## src/rtl/fifo_scheduler.sv

```systemverilog
// fifo_scheduler: round-robin write arbiter feeding a shared FIFO, plus a
// read sequencer that absorbs the FIFO's one-cycle registered read latency
// and presents words to a single consumer over valid/ready.
module fifo_scheduler #(
    parameter int NUM_REQ = 4,
    parameter int WIDTH   = 8,
    parameter int LEVEL_W = 6
) (
    input  logic                       clk,
    input  logic                       reset,
    input  logic [NUM_REQ-1:0]         req_valid,
    input  logic [NUM_REQ*WIDTH-1:0]   req_data,
    output logic [NUM_REQ-1:0]         req_ready,
    output logic                       fifo_write,
    output logic [WIDTH-1:0]           fifo_write_data,
    input  logic                       fifo_full,
    output logic                       fifo_read,
    input  logic [WIDTH-1:0]           fifo_read_data,
    input  logic                       fifo_empty,
    output logic                       out_valid,
    output logic [WIDTH-1:0]           out_data,
    input  logic                       out_ready,
    output logic [LEVEL_W-1:0]         level,
    output logic [2:0]                 grant_id
);

    typedef enum logic [1:0] {
        S_IDLE,
        S_CAPTURE,
        S_VALID
    } state_t;

    localparam logic [3:0] NREQ = 4'(NUM_REQ);

    state_t                 r_state;
    state_t                 w_state_next;
    logic [2:0]             r_rr_ptr;
    logic [2:0]             r_grant_id;
    logic [LEVEL_W-1:0]     r_level;
    logic                   r_out_valid;
    logic [WIDTH-1:0]       r_out_data;

    logic [2*NUM_REQ-1:0]   w_req_dbl;
    logic [2*NUM_REQ-1:0]   w_req_rot;
    logic                   w_any;
    logic [2:0]             w_offset;
    logic [3:0]             w_sum;
    logic [2:0]             w_grant;
    logic                   w_write_en;
    logic                   w_load;
    logic                   w_clr;

    // Rotating the doubled request vector by rr_ptr turns the wrapped
    // search into a plain lowest-set-bit search starting at bit 0.
    assign w_req_dbl = {req_valid, req_valid};
    assign w_req_rot = w_req_dbl >> r_rr_ptr;

    // Find the first pending requester at or after rr_ptr
    always_comb begin
        w_any    = 1'b0;
        w_offset = '0;
        for (int unsigned i = 0; i < NUM_REQ; i++) begin
            if (!w_any && w_req_rot[i]) begin
                w_any    = 1'b1;
                w_offset = i[2:0];
            end
        end
    end

    assign w_sum      = {1'b0, r_rr_ptr} + {1'b0, w_offset};
    assign w_grant    = (w_sum >= NREQ) ? 3'(w_sum - NREQ) : w_sum[2:0];
    assign w_write_en = w_any && !fifo_full && !reset;
    assign fifo_write = w_write_en;

    // Decode the grant into the one-hot ready and the write data mux
    always_comb begin
        req_ready       = '0;
        fifo_write_data = '0;
        for (int unsigned i = 0; i < NUM_REQ; i++) begin
            if (i[2:0] == w_grant) begin
                req_ready[i]    = w_write_en;
                fifo_write_data = req_data[i*WIDTH +: WIDTH];
            end
        end
    end

    // Advance the round-robin pointer past each accepted requester
    always_ff @(posedge clk or posedge reset) begin
        if (reset) begin
            r_rr_ptr   <= '0;
            r_grant_id <= '0;
        end else if (w_write_en) begin
            r_grant_id <= w_grant;
            r_rr_ptr   <= (w_grant == 3'(NUM_REQ - 1)) ? '0 : w_grant + 3'd1;
        end
    end

    // Read sequencer state register
    always_ff @(posedge clk or posedge reset) begin
        if (reset) begin
            r_state <= S_IDLE;
        end else begin
            r_state <= w_state_next;
        end
    end

    // Read sequencer next state and read strobe
    always_comb begin
        w_state_next = r_state;
        fifo_read    = 1'b0;
        w_load       = 1'b0;
        w_clr        = 1'b0;
        case (r_state)
            S_IDLE: begin
                if (!fifo_empty && !reset) begin
                    fifo_read    = 1'b1;
                    w_state_next = S_CAPTURE;
                end
            end
            S_CAPTURE: begin
                w_load       = 1'b1;
                w_state_next = S_VALID;
            end
            S_VALID: begin
                if (out_ready) begin
                    w_clr = 1'b1;
                    if (!fifo_empty && !reset) begin
                        fifo_read    = 1'b1;
                        w_state_next = S_CAPTURE;
                    end else begin
                        w_state_next = S_IDLE;
                    end
                end
            end
            default: w_state_next = S_IDLE;
        endcase
    end

    // Output holding register loaded one cycle after each FIFO read
    always_ff @(posedge clk or posedge reset) begin
        if (reset) begin
            r_out_valid <= 1'b0;
            r_out_data  <= '0;
        end else if (w_load) begin
            r_out_valid <= 1'b1;
            r_out_data  <= fifo_read_data;
        end else if (w_clr) begin
            r_out_valid <= 1'b0;
        end
    end

    // Occupancy tracking; a write and a read in one cycle cancel out
    always_ff @(posedge clk or posedge reset) begin
        if (reset) begin
            r_level <= '0;
        end else begin
            case ({fifo_write, fifo_read})
                2'b10:   r_level <= r_level + 1'b1;
                2'b01:   r_level <= r_level - 1'b1;
                default: r_level <= r_level;
            endcase
        end
    end

    assign out_valid = r_out_valid;
    assign out_data  = r_out_data;
    assign level     = r_level;
    assign grant_id  = r_grant_id;

endmodule

```

## config.mk

```make
export PLATFORM = ihp-sg13g2
export DESIGN_NAME = fifo_scheduler
export DESIGN_NICKNAME = d
export VERILOG_FILES = /design/src/rtl/fifo_scheduler.sv
export SDC_FILE = /design/constraint.sdc
export NUM_CORES = 1
export LEC_CHECK = 0
export BUFFER_PORTS_ARGS = -buffer_cell sg13g2_buf_2
export CAP_MARGIN = 20
export CELL_PAD_IN_SITES_DETAIL_PLACEMENT = 1
export CELL_PAD_IN_SITES_GLOBAL_PLACEMENT = 1
export CORE_AREA = 20 20 111 114
export CTS_BUF_LIST = sg13g2_buf_4 sg13g2_buf_8
export DETAILED_ROUTE_END_ITERATION = 12
export DIE_AREA = 0 0 131 134
export PLACE_DENSITY_LB_ADDON = 0.1
export SYNTH_ARGS = -nofsm -noshare
export SYNTH_HDL_FRONTEND = slang
export SYNTH_SLANG_ARGS = --single-unit
```

## constraint.sdc

```tcl
create_clock -name clk -period 1.62 [get_ports clk]
set_input_delay 0.243 -clock clk [delete_from_list [all_inputs] [get_ports clk]]
set_output_delay 0.243 -clock clk [all_outputs]
set_load 0.03 [all_outputs]
```

==> impl_metrics.json, run 1 <==
{
  "synth_area_per_cell_um2": 14.0,
  "path_cells": "and2_2, o21ai_1, a221oi_1, buf_4, nor4_1, or4_1, buf_8",
  "cts_max_level": 2,
  "r2r_start": "r_rr_ptr[1]",
  "ys_ff_latch": 21,
  "worstSetupEndpoint": "fifo_write_data[7]",
  "grt_max_degree": 9,
  "fin_skew_ns": 0.00353,
  "slew_headroom": 0.854,
  "layout.area.seq_um2": 1030,
  "worst_setup_path_end_kind": "output pin",
  "clk_latency_ns": 0.19,
  "syn_nets": 268,
  "power_density_nw_per_um2": 564,
  "cap_violations": 0,
  "hold_path_class": "input pin to register",
  "synth_cell_type_count": 34,
  "root_buffer": "buf_4",
  "overflow": 0,
  "die_y_um": 134,
  "area_growth_pct": 32.4,
  "drive_gt1_frac": 0.340,
  "fmax_mhz": 634,
  "drt_iter0_drc": 150,
  "dp_slack_ns": 0.0300,
  "leakage_nw": 247,
  "ios": 81,
  "start_util": 0.374,
  "track_usage": 0.0680,
  "core_area_um2": 8230,
  "tightestPinTransition_ns": 0.365,
  "wl_um": 8810,
  "min_period_over_period": 0.974,
  "pwr-share-clk": 0.104,
  "critPathLaunch": "r_rr_ptr[1]",
  "yosys_warnings": 1,
  "synth_area_leader_cell": "dfrbpq_1",
  "seq_area_frac_synth": 0.335,
  "wl_per_cell_um": 27.4,
  "r2r_cells": 7,
  "cp_slowest_cell": "dfrbpq_2",
  "synth_top_area_frac": 0.335,
  "drv_fanout": 0,
  "tap_cells": 0,
  "final_nets": 369,
  "hold_viol": 0,
  "cts_sinks": 21,
  "grt_pass1_wl_um": 13200,
  "p_sw_mw": 0.784,
  "critPathLaunchType": "register",
  "cts_tree": "built",
  "synth_area_um2": 3080,
  "multiInputGateArea_um2": 1720,
  "path_class": "register to output pin",
  "required_ns": 1.38,
  "power_mw": 2.30,
  "setup-violations-final": 0,
  "power.share.switching": 0.342,
  "via_count": 1870,
  "crit_path_max_incr_delay_ns": 0.21,
  "dieWidth_um": 131,
  "vias_per_cell": 5.83,
  "ctsHoldBuffers": 0,
  "clockBufferDepth": 2,
  "seqPwrFrac": 0.438,
  "grt_pass1_vias": 2003,
  "rows": 24,
  "place_hpwl_um": 7130,
  "drc": 0,
  "instances_no_fill": 321,
  "n_antenna_cell": 0,
  "mostFrequentLayoutCells": "buf_2, o21ai_1, inv_1",
  "ir_worst_vdd_mv": 3.84,
  "drtPass1Iterations": 4,
  "antenna_found_initial": 0,
  "r2r-end": "grant_id[0]",
  "portBuffers": 79,
  "cts_buffers": 5,
  "period_minus_slack_ns": 1.58,
  "layout_commonest_cell": "buf_2",
  "p_int_mw": 1.51,
  "rsz0062_at_grt": "true",
  "holdWs_ns": 0.195,
  "setup_tns_ns": 0,
  "antenna_left": 0,
  "syn_inst": 219,
  "r2r_slack_ns": 0.42,
  "die_area_um2": 17600,
  "placedCellCount": 311,
  "crit_arrival_ns": 1.33,
  "fin_ws_ns": 0.0420,
  "synthTopCellsByArea": "dfrbpq_1, o21ai_1, and2_1",
  "clk_pin_slew_ns": 0.04,
  "drv_slew": 0,
  "status": "completed",
  "cp_max_fo": 8,
  "globalplace.congestion": 0.553,
  "num-fill-cells": 638,
  "combPwrFrac": 0.458
}
[cell families after synthesis]
family,share of synthesized area
AOI/OAI and AO/OA,0.187
xor gates and xnor gates,0.0283
buffers and inverters,0.109
DFF,0.335
muxes,0.0537
other,0.00236
and+or+nand+nor,0.285
[stage by stage]
stage | area, um2 | utilization
detailed placement | 3810 | 0.463
CTS | 3960 | 0.482
global placement | 3810 | 0.463
floorplan | 3080 | -
global route | 4070 | 0.495
finish | 4070 | 0.495
[critical path, delay by kind of cell (launching register included)]
family / cells / cell delay (ns)
buffers and inverters: 2 / 0.29
DFF: 1 / 0.21
AOI/OAI and AO/OA: 2 / 0.27
and+or+nand+nor: 3 / 0.37
[power by group through the flow]
stage | clock (mW) | sequential (mW) | combinational [mW]
floorplan | 0 | 1.13 | 0.484
global placement | 0 | 1.01 | 0.928
detailed placement | 0 | 1.01 | 0.937
CTS | 0.246 | 1.01 | 0.980
global route | 0.266 | 1.03 | 1.13
finish | 0.238 | 1.01 | 1.05
[cells in the mapped netlist]
library cell  count
dfrbpq_1         21
nor3_1            3
and2_1           20
nor4_1           11
a21oi_1          18
a21oi_2           2
nor2_1            9
nor2_2            1
tielo             1
buf_8             5
nand4_1           1
and2_2            1
xnor2_1           6
nand2b_1          4
inv_2             1
buf_4             2
nand3b_1          1
inv_1            19
inv_8             1
a21o_1            4
or3_1             1
a221oi_1          1
nand3_1          14
nand2_1           4
a22oi_1          10
nor2b_1           7
mux2_2            1
mux2_1            8
or4_1             8
or2_1             1
buf_1             7
buf_2             1
nor4_2            2
o21ai_1          23
[final cells by class]
cell class | count | area share
tie cells | 1 | 0.00178
flip-flops and latches | 21 | 0.253
multi-input cells | 161 | 0.421
clock inverters | 3 | 0.00401
inverters | 21 | 0.0316
clock buffers | 5 | 0.0178
repair buffers | 109 | 0.270
[state kept, by name, indices dropped and copies added (netlist names)]
name and count:
out_data 8, out_valid 1, level 6, r_state 2, r_rr_ptr 2, grant_id 2
[metal layers]
metal | track usage | wire length, um | vias up | part of all wire
Metal5 | 0 | 0 | - | 0
Metal4 | 0 | 132 | 0 | 0.015
Metal3 | 0.0999 | 3750 | 17 | 0.43
Metal2 | 0.184 | 4920 | 862 | 0.56
Metal1 | - | - | 991 | -
[timing repair]
| action | in CTS | in global routing |
|---|---|---|
| setup endpoints to repair | 9 | 9 |
| pin swaps | 2 | 10 |
| resized for setup | 10 | 21 |
| setup buffers | 2 | 0 |
[worst min path at each step]
stage,start,to,depth (start not counted)
after global placement,level[5],level[5],1
after global routing,out_ready,out_valid,2
after detailed placement,level[5],level[5],1
after CTS,out_ready,out_valid,2
final,out_ready,out_valid,2
after floorplan,out_ready,out_valid,1
Power figures use the tool's default switching activity.
==> inputs of run 2 (changes only) <==
--- a/config.mk
+++ b/config.mk
@@ -9,10 +9,10 @@
 export CAP_MARGIN = 20
 export CELL_PAD_IN_SITES_DETAIL_PLACEMENT = 1
 export CELL_PAD_IN_SITES_GLOBAL_PLACEMENT = 1
-export CORE_AREA = 20 20 111 114
+export CORE_AREA = 20 20 108 111
 export CTS_BUF_LIST = sg13g2_buf_4 sg13g2_buf_8
 export DETAILED_ROUTE_END_ITERATION = 12
-export DIE_AREA = 0 0 131 134
+export DIE_AREA = 0 0 128 131
 export PLACE_DENSITY_LB_ADDON = 0.1
 export SYNTH_ARGS = -nofsm -noshare
 export SYNTH_HDL_FRONTEND = slang
==> constraint.sdc (replaced) <==
create_clock -name clk -period 2 [get_ports clk]
set_input_delay 0.3 -clock clk [delete_from_list [all_inputs] [get_ports clk]]
set_output_delay 0.3 -clock clk [all_outputs]
set_load 0.03 [all_outputs]
==> impl_metrics.json, run 2 (synthesis results as in run 1) <==
{
  "worst_setup_path_end_kind": "output pin",
  "tightestPinTransition_ns": 0.379,
  "fin_skew_ns": 0.00367,
  "antenna_found_initial": 0,
  "grt_max_degree": 9,
  "area_growth_pct": 24.7,
  "final_nets": 361,
  "die_y_um": 131,
  "required_ns": 1.70,
  "ios": 81,
  "n_antenna_cell": 0,
  "cts_buffers": 5,
  "grt_pass1_vias": 2031,
  "r2r_slack_ns": 0.83,
  "overflow": 0,
  "via_count": 1803,
  "start_util": 0.403,
  "dp_slack_ns": 0.226,
  "wl_um": 8270,
  "period_minus_slack_ns": 1.80,
  "rows": 23,
  "drtPass1Iterations": 4,
  "cts_tree": "built",
  "layout_commonest_cell": "buf_2",
  "path_class": "register to output pin",
  "drv_slew": 0,
  "status": "completed",
  "hold_viol": 0,
  "vias_per_cell": 5.76,
  "mostFrequentLayoutCells": "buf_2, o21ai_1, inv_1",
  "core_area_um2": 7640,
  "cp_max_fo": 7,
  "drc": 0,
  "rsz0062_at_grt": "false",
  "ir_worst_vdd_mv": 3.29,
  "root_buffer": "buf_4",
  "drv_fanout": 0,
  "wl_metal4_um": 18,
  "antenna_left": 0,
  "crit_arrival_ns": 1.50,
  "clk_pin_slew_ns": 0.04,
  "holdPathEnd": "out_valid",
  "wl_per_cell_um": 26.4,
  "cts_sinks": 21,
  "clk_latency_ns": 0.19,
  "power_density_nw_per_um2": 454,
  "cap_violations": 0,
  "leakage_nw": 225,
  "critPathLaunchType": "register",
  "track_usage": 0.0681,
  "setup-violations-final": 0,
  "largest_register_ffs": 8,
  "fin_ws_ns": 0.204,
  "r2r_start": "r_rr_ptr[1]",
  "drt_iter0_drc": 80,
  "hold_path_class": "input pin to register",
  "clockBufferDepth": 2,
  "tap_cells": 0,
  "fmax_mhz": 557,
  "slew_headroom": 0.849,
  "power_mw": 1.74,
  "holdPathStages": 2,
  "cts_max_level": 2,
  "place_hpwl_um": 6940,
  "drive_gt1_frac": 0.300,
  "min_period_over_period": 0.898,
  "portBuffers": 79,
  "placedCellCount": 305,
  "r2r-end": "grant_id[0]",
  "r2r_cells": 6,
  "globalplace.congestion": 0.533,
  "instances_no_fill": 313,
  "dieWidth_um": 128,
  "ctsHoldBuffers": 0,
  "wl_metal3_um": 3660,
  "die_area_um2": 16800,
  "min_from": "out_ready",
  "ctsResizeCount": 0,
  "setup_tns_ns": 0,
  "grt_pass1_wl_um": 13000,
  "drt-metal2-wl_um": 4590,
  "postCtsSetupRepairBufs": 0
}
## run 2: worst max path at each step
stage | start | end | slack [ns] | cells after the start
after CTS | r_rr_ptr[1] | fifo_write_data[4] | 0.18 | 8
after floorplan | reset | level[4] | 0.51 | 6
final | r_rr_ptr[1] | fifo_write_data[4] | 0.20 | 8
after detailed placement | req_valid[0] | fifo_write_data[4] | 0.23 | 9
after global routing | r_rr_ptr[1] | fifo_write_data[4] | 0.02 | 8
after global placement | req_valid[0] | fifo_write_data[4] | 0.25 | 9
## run 2: per-stage QoR
stage / cell area [um2] / util / hold WS (ns)
after floorplan: 3080 / - / 0.335
after global placement: 3750 / 0.491 / 0.271
after detailed placement: 3750 / 0.491 / 0.272
after CTS: 3840 / 0.502 / 0.257
after global routing: 3840 / 0.502 / 0.260
final: 3840 / 0.502 / 0.259
## run 2: final cells by class
class                      count  area (um2)
multi-input combinational    161        1700
sequential                    21        1030
timing repair buffer         101         878
tie                            1        7.26
inverter                      21         129
clock buffer                   5        72.6
clock inverter                 3        16.3
fill                         579        3800
## run 2: where the power goes
group          internal (mW)  switching, mW  total [mW]
Clock                 0.0966         0.0946       0.191
Sequential             0.742         0.0736       0.815
Combinational          0.294          0.443       0.736
## run 2: worst max-delay path, cell delays in order, from the launching register on
cell and delay (ns):
dfrbpq_1 0.24, buf_1 0.12, nor2b_1 0.08, o21ai_1 0.05, nand3_1 0.22, buf_1 0.18, and2_1 0.10, or4_1 0.19
buf_2 0.12
## run 2: routing by layer
layer   track usage  vias to the layer above  share of wire
Metal5            0                        -              0
Metal4            0                        0         0.0022
Metal3        0.107                       11           0.44
Metal2        0.172                      821           0.55
Metal1            -                      971              -
==> inputs of run 3 (changes only) <==
==> config.mk (replaced) <==
export PLATFORM = ihp-sg13g2
export DESIGN_NAME = fifo_scheduler
export DESIGN_NICKNAME = d
export VERILOG_FILES = /design/src/rtl/fifo_scheduler.sv
export SDC_FILE = /design/constraint.sdc
export NUM_CORES = 1
export LEC_CHECK = 0
export ABC_AREA = 1
export BUFFER_PORTS_ARGS = -buffer_cell sg13g2_buf_2
export CELL_PAD_IN_SITES_DETAIL_PLACEMENT = 0
export CELL_PAD_IN_SITES_GLOBAL_PLACEMENT = 1
export CORE_AREA = 20 20 103 106
export CTS_BUF_LIST = sg13g2_buf_4 sg13g2_buf_8
export DETAILED_ROUTE_END_ITERATION = 12
export DIE_AREA = 0 0 123 126
export PLACE_DENSITY_LB_ADDON = 0.1
export SYNTH_ARGS = -nofsm -noshare
export SYNTH_HDL_FRONTEND = slang
export SYNTH_SLANG_ARGS = --single-unit
==> impl_metrics.json, run 3 <==
{
  "status": "completed",
  "cts_max_level": 2,
  "crit_top_cell": "nand2_2",
  "grt_pass1_wl_um": 9450,
  "critPathTopFamily": "buffers and inverters",
  "r2r_slack_ns": 0.37,
  "hold_viol": 0,
  "drtPass1Iterations": 4,
  "layout.area.seq_um2": 1030,
  "drive_gt1_frac": 0.435,
  "seq_area_frac_synth": 0.404,
  "area_growth_pct": 40.2,
  "synth_commonest_cells": "nand2_1, dfrbpq_1, nand2_2, inv_1, nor2_1",
  "synthTopCellsByArea": "dfrbpq_1, nand2_1, nand2_2",
  "synth_top_area_frac": 0.404,
  "root_buffer": "buf_4",
  "grt_pass1_vias": 1445,
  "overflow": 0,
  "rsz0062_at_grt": "true",
  "globalplace.congestion": 0.566,
  "synth_area_per_cell_um2": 13.8,
  "drv_fanout": 0,
  "layout_commonest_cell": "buf_2",
  "largest_register_ffs": 8,
  "holdPathEnd": "r_state[0]",
  "path_cells": "buf_1, nand2_2, nand2_2, nand2_2, nand2_2, o21ai_1, xnor2_1, inv_2, xnor2_1, inv_2, nand2_2, inv_4, a22oi_1, nand2_1, buf_8",
  "place_hpwl_um": 5400,
  "clk_pin_slew_ns": 0.04,
  "yosys_warnings": 1,
  "cts_tree": "built",
  "vias_per_cell": 5.04,
  "holdPathStages": 2,
  "cts_buffers": 5,
  "crit_arrival_ns": 1.57,
  "die_y_um": 126,
  "r2r_cells": 20,
  "n_antenna_cell": 0,
  "cp_num_buf_inv": 5,
  "fin_skew_ns": 0.00313,
  "syn_nets": 234,
  "syn_inst": 185,
  "ys_ff_latch": 21,
  "synth_cell_type_count": 24,
  "hold_path_class": "input pin to register",
  "clk_latency_ns": 0.19,
  "cp_max_fo": 8,
  "fmax_mhz": 535,
  "multiInputGateArea_um2": 1420,
  "ios": 81,
  "clockBufferDepth": 2,
  "synth_area_um2": 2540,
  "slew_headroom": 0.914,
  "track_usage": 0.0552,
  "wl_um": 6400,
  "cap_violations": 0,
  "cts_sinks": 21,
  "core_area_um2": 6870,
  "tap_cells": 0,
  "required_ns": 1.70,
  "drt_iter0_drc": 57,
  "antenna_left": 0,
  "via_count": 1473,
  "grt_max_degree": 9,
  "antenna_found_initial": 0,
  "wl_per_cell_um": 21.9,
  "final_nets": 340,
  "cp_slowest_cell": "dfrbpq_2",
  "start_util": 0.371,
  "setup-violations-final": 0,
  "worst_setup_path_end_kind": "output pin",
  "crit_path_max_incr_delay_ns": 0.22,
  "rows": 22,
  "die_area_um2": 15500,
  "r2r_start": "r_rr_ptr[0]",
  "r2r-end": "level[5]",
  "portBuffers": 79,
  "num-fill-cells": 426,
  "path_class": "register to output pin",
  "drv_slew": 0,
  "synth_most_common_cell": "nand2_1",
  "period_minus_slack_ns": 1.87,
  "ys.flop_type": "dfrbpq_1",
  "dieWidth_um": 123,
  "tightestPinTransition_ns": 0.217,
  "drc": 0,
  "synth_area_leader_cell": "dfrbpq_1",
  "critPathLaunchType": "register",
  "setup_tns_ns": 0,
  "min_from": "fifo_empty",
  "mostFrequentLayoutCells": "buf_2, nand2_1, nand2_2",
  "min_period_over_period": 0.935
}
-- run 3: cell types whose count changed after synthesis, moves of 7 or more --
cell     before  now
and2_1       20    0
or4_1         8    0
a21oi_1      18    7
nor2b_1       7    0
nor4_1       11    1
o21ai_1      23    6
nand2_1       4   50
nand2_2       0   18
nand3_1      14    2
-- run 3: layout make-up --
| cell class | instances | area share |
|---|---|---|
| inverter | 18 | 0.0331 |
| timing repair buffer | 101 | 0.253 |
| tie | 1 | 0.00203 |
| sequential | 21 | 0.289 |
| clock buffer | 5 | 0.0203 |
| clock inverter | 3 | 0.00458 |
| multi-input combinational | 143 | 0.398 |
-- run 3: worst max path at each step --
stage                 startpoint                  to  slack (ns)  cells after the start
floorplan           req_valid[3]  fifo_write_data[2]        0.27                     11
global placement    req_valid[1]  fifo_write_data[6]        0.06                     16
detailed placement  req_valid[1]  fifo_write_data[6]        0.09                     16
CTS                  r_rr_ptr[0]  fifo_write_data[6]       0.002                     16
global route         r_rr_ptr[0]  fifo_write_data[7]       -0.03                     16
finish               r_rr_ptr[0]  fifo_write_data[7]        0.13                     15
-- run 3: layer usage --
| layer | vias to the layer above | wire [um] | GRT usage |
|---|---|---|---|
| Metal1 | 837 | - | - |
| Metal5 | - | 0 | 0 |
| Metal4 | 0 | 128 | 0 |
| Metal3 | 21 | 2440 | 0.0793 |
| Metal2 | 615 | 3830 | 0.152 |
-- run 3: metrics by stage --
step | area [um2] | setup WS [ns] | std cells | util | hold WS (ns)
6_report | 3570 | 0.131 | 292 | 0.520 | 0.250
5_1_grt | 3570 | -0.0293 | 292 | 0.520 | 0.251
4_1_cts | 3410 | 0.00156 | 279 | 0.496 | 0.251
3_5_place_dp | 3310 | 0.0913 | 270 | 0.482 | 0.294
3_3_place_gp | 3310 | 0.0570 | 270 | 0.482 | 0.290
2_1_floorplan | 2540 | 0.268 | 185 | - | 0.294
-- run 3: cells by family after synthesis --
logic type,count (synthesis),synth area share
AOI/OAI and AO/OA,25,0.0990
xor gates and xnor gates,7,0.0399
DFF,21,0.404
muxes,8,0.0571
other,1,0.00285
buffers and inverters,20,0.0471
and+or+nand+nor,103,0.350
-- run 3: repair_timing --
item | CTS | global route
hold buffers | 0 | 0
setup buffers | 1 | 13
endpoints found under the setup margin | 8 | 9
resized for setup | 1 | 17
pin swaps | 1 | 10
Power of run 3 is not shown: default switching activity piles up to over one toggle a cycle in this logic, so the estimate is an artifact.
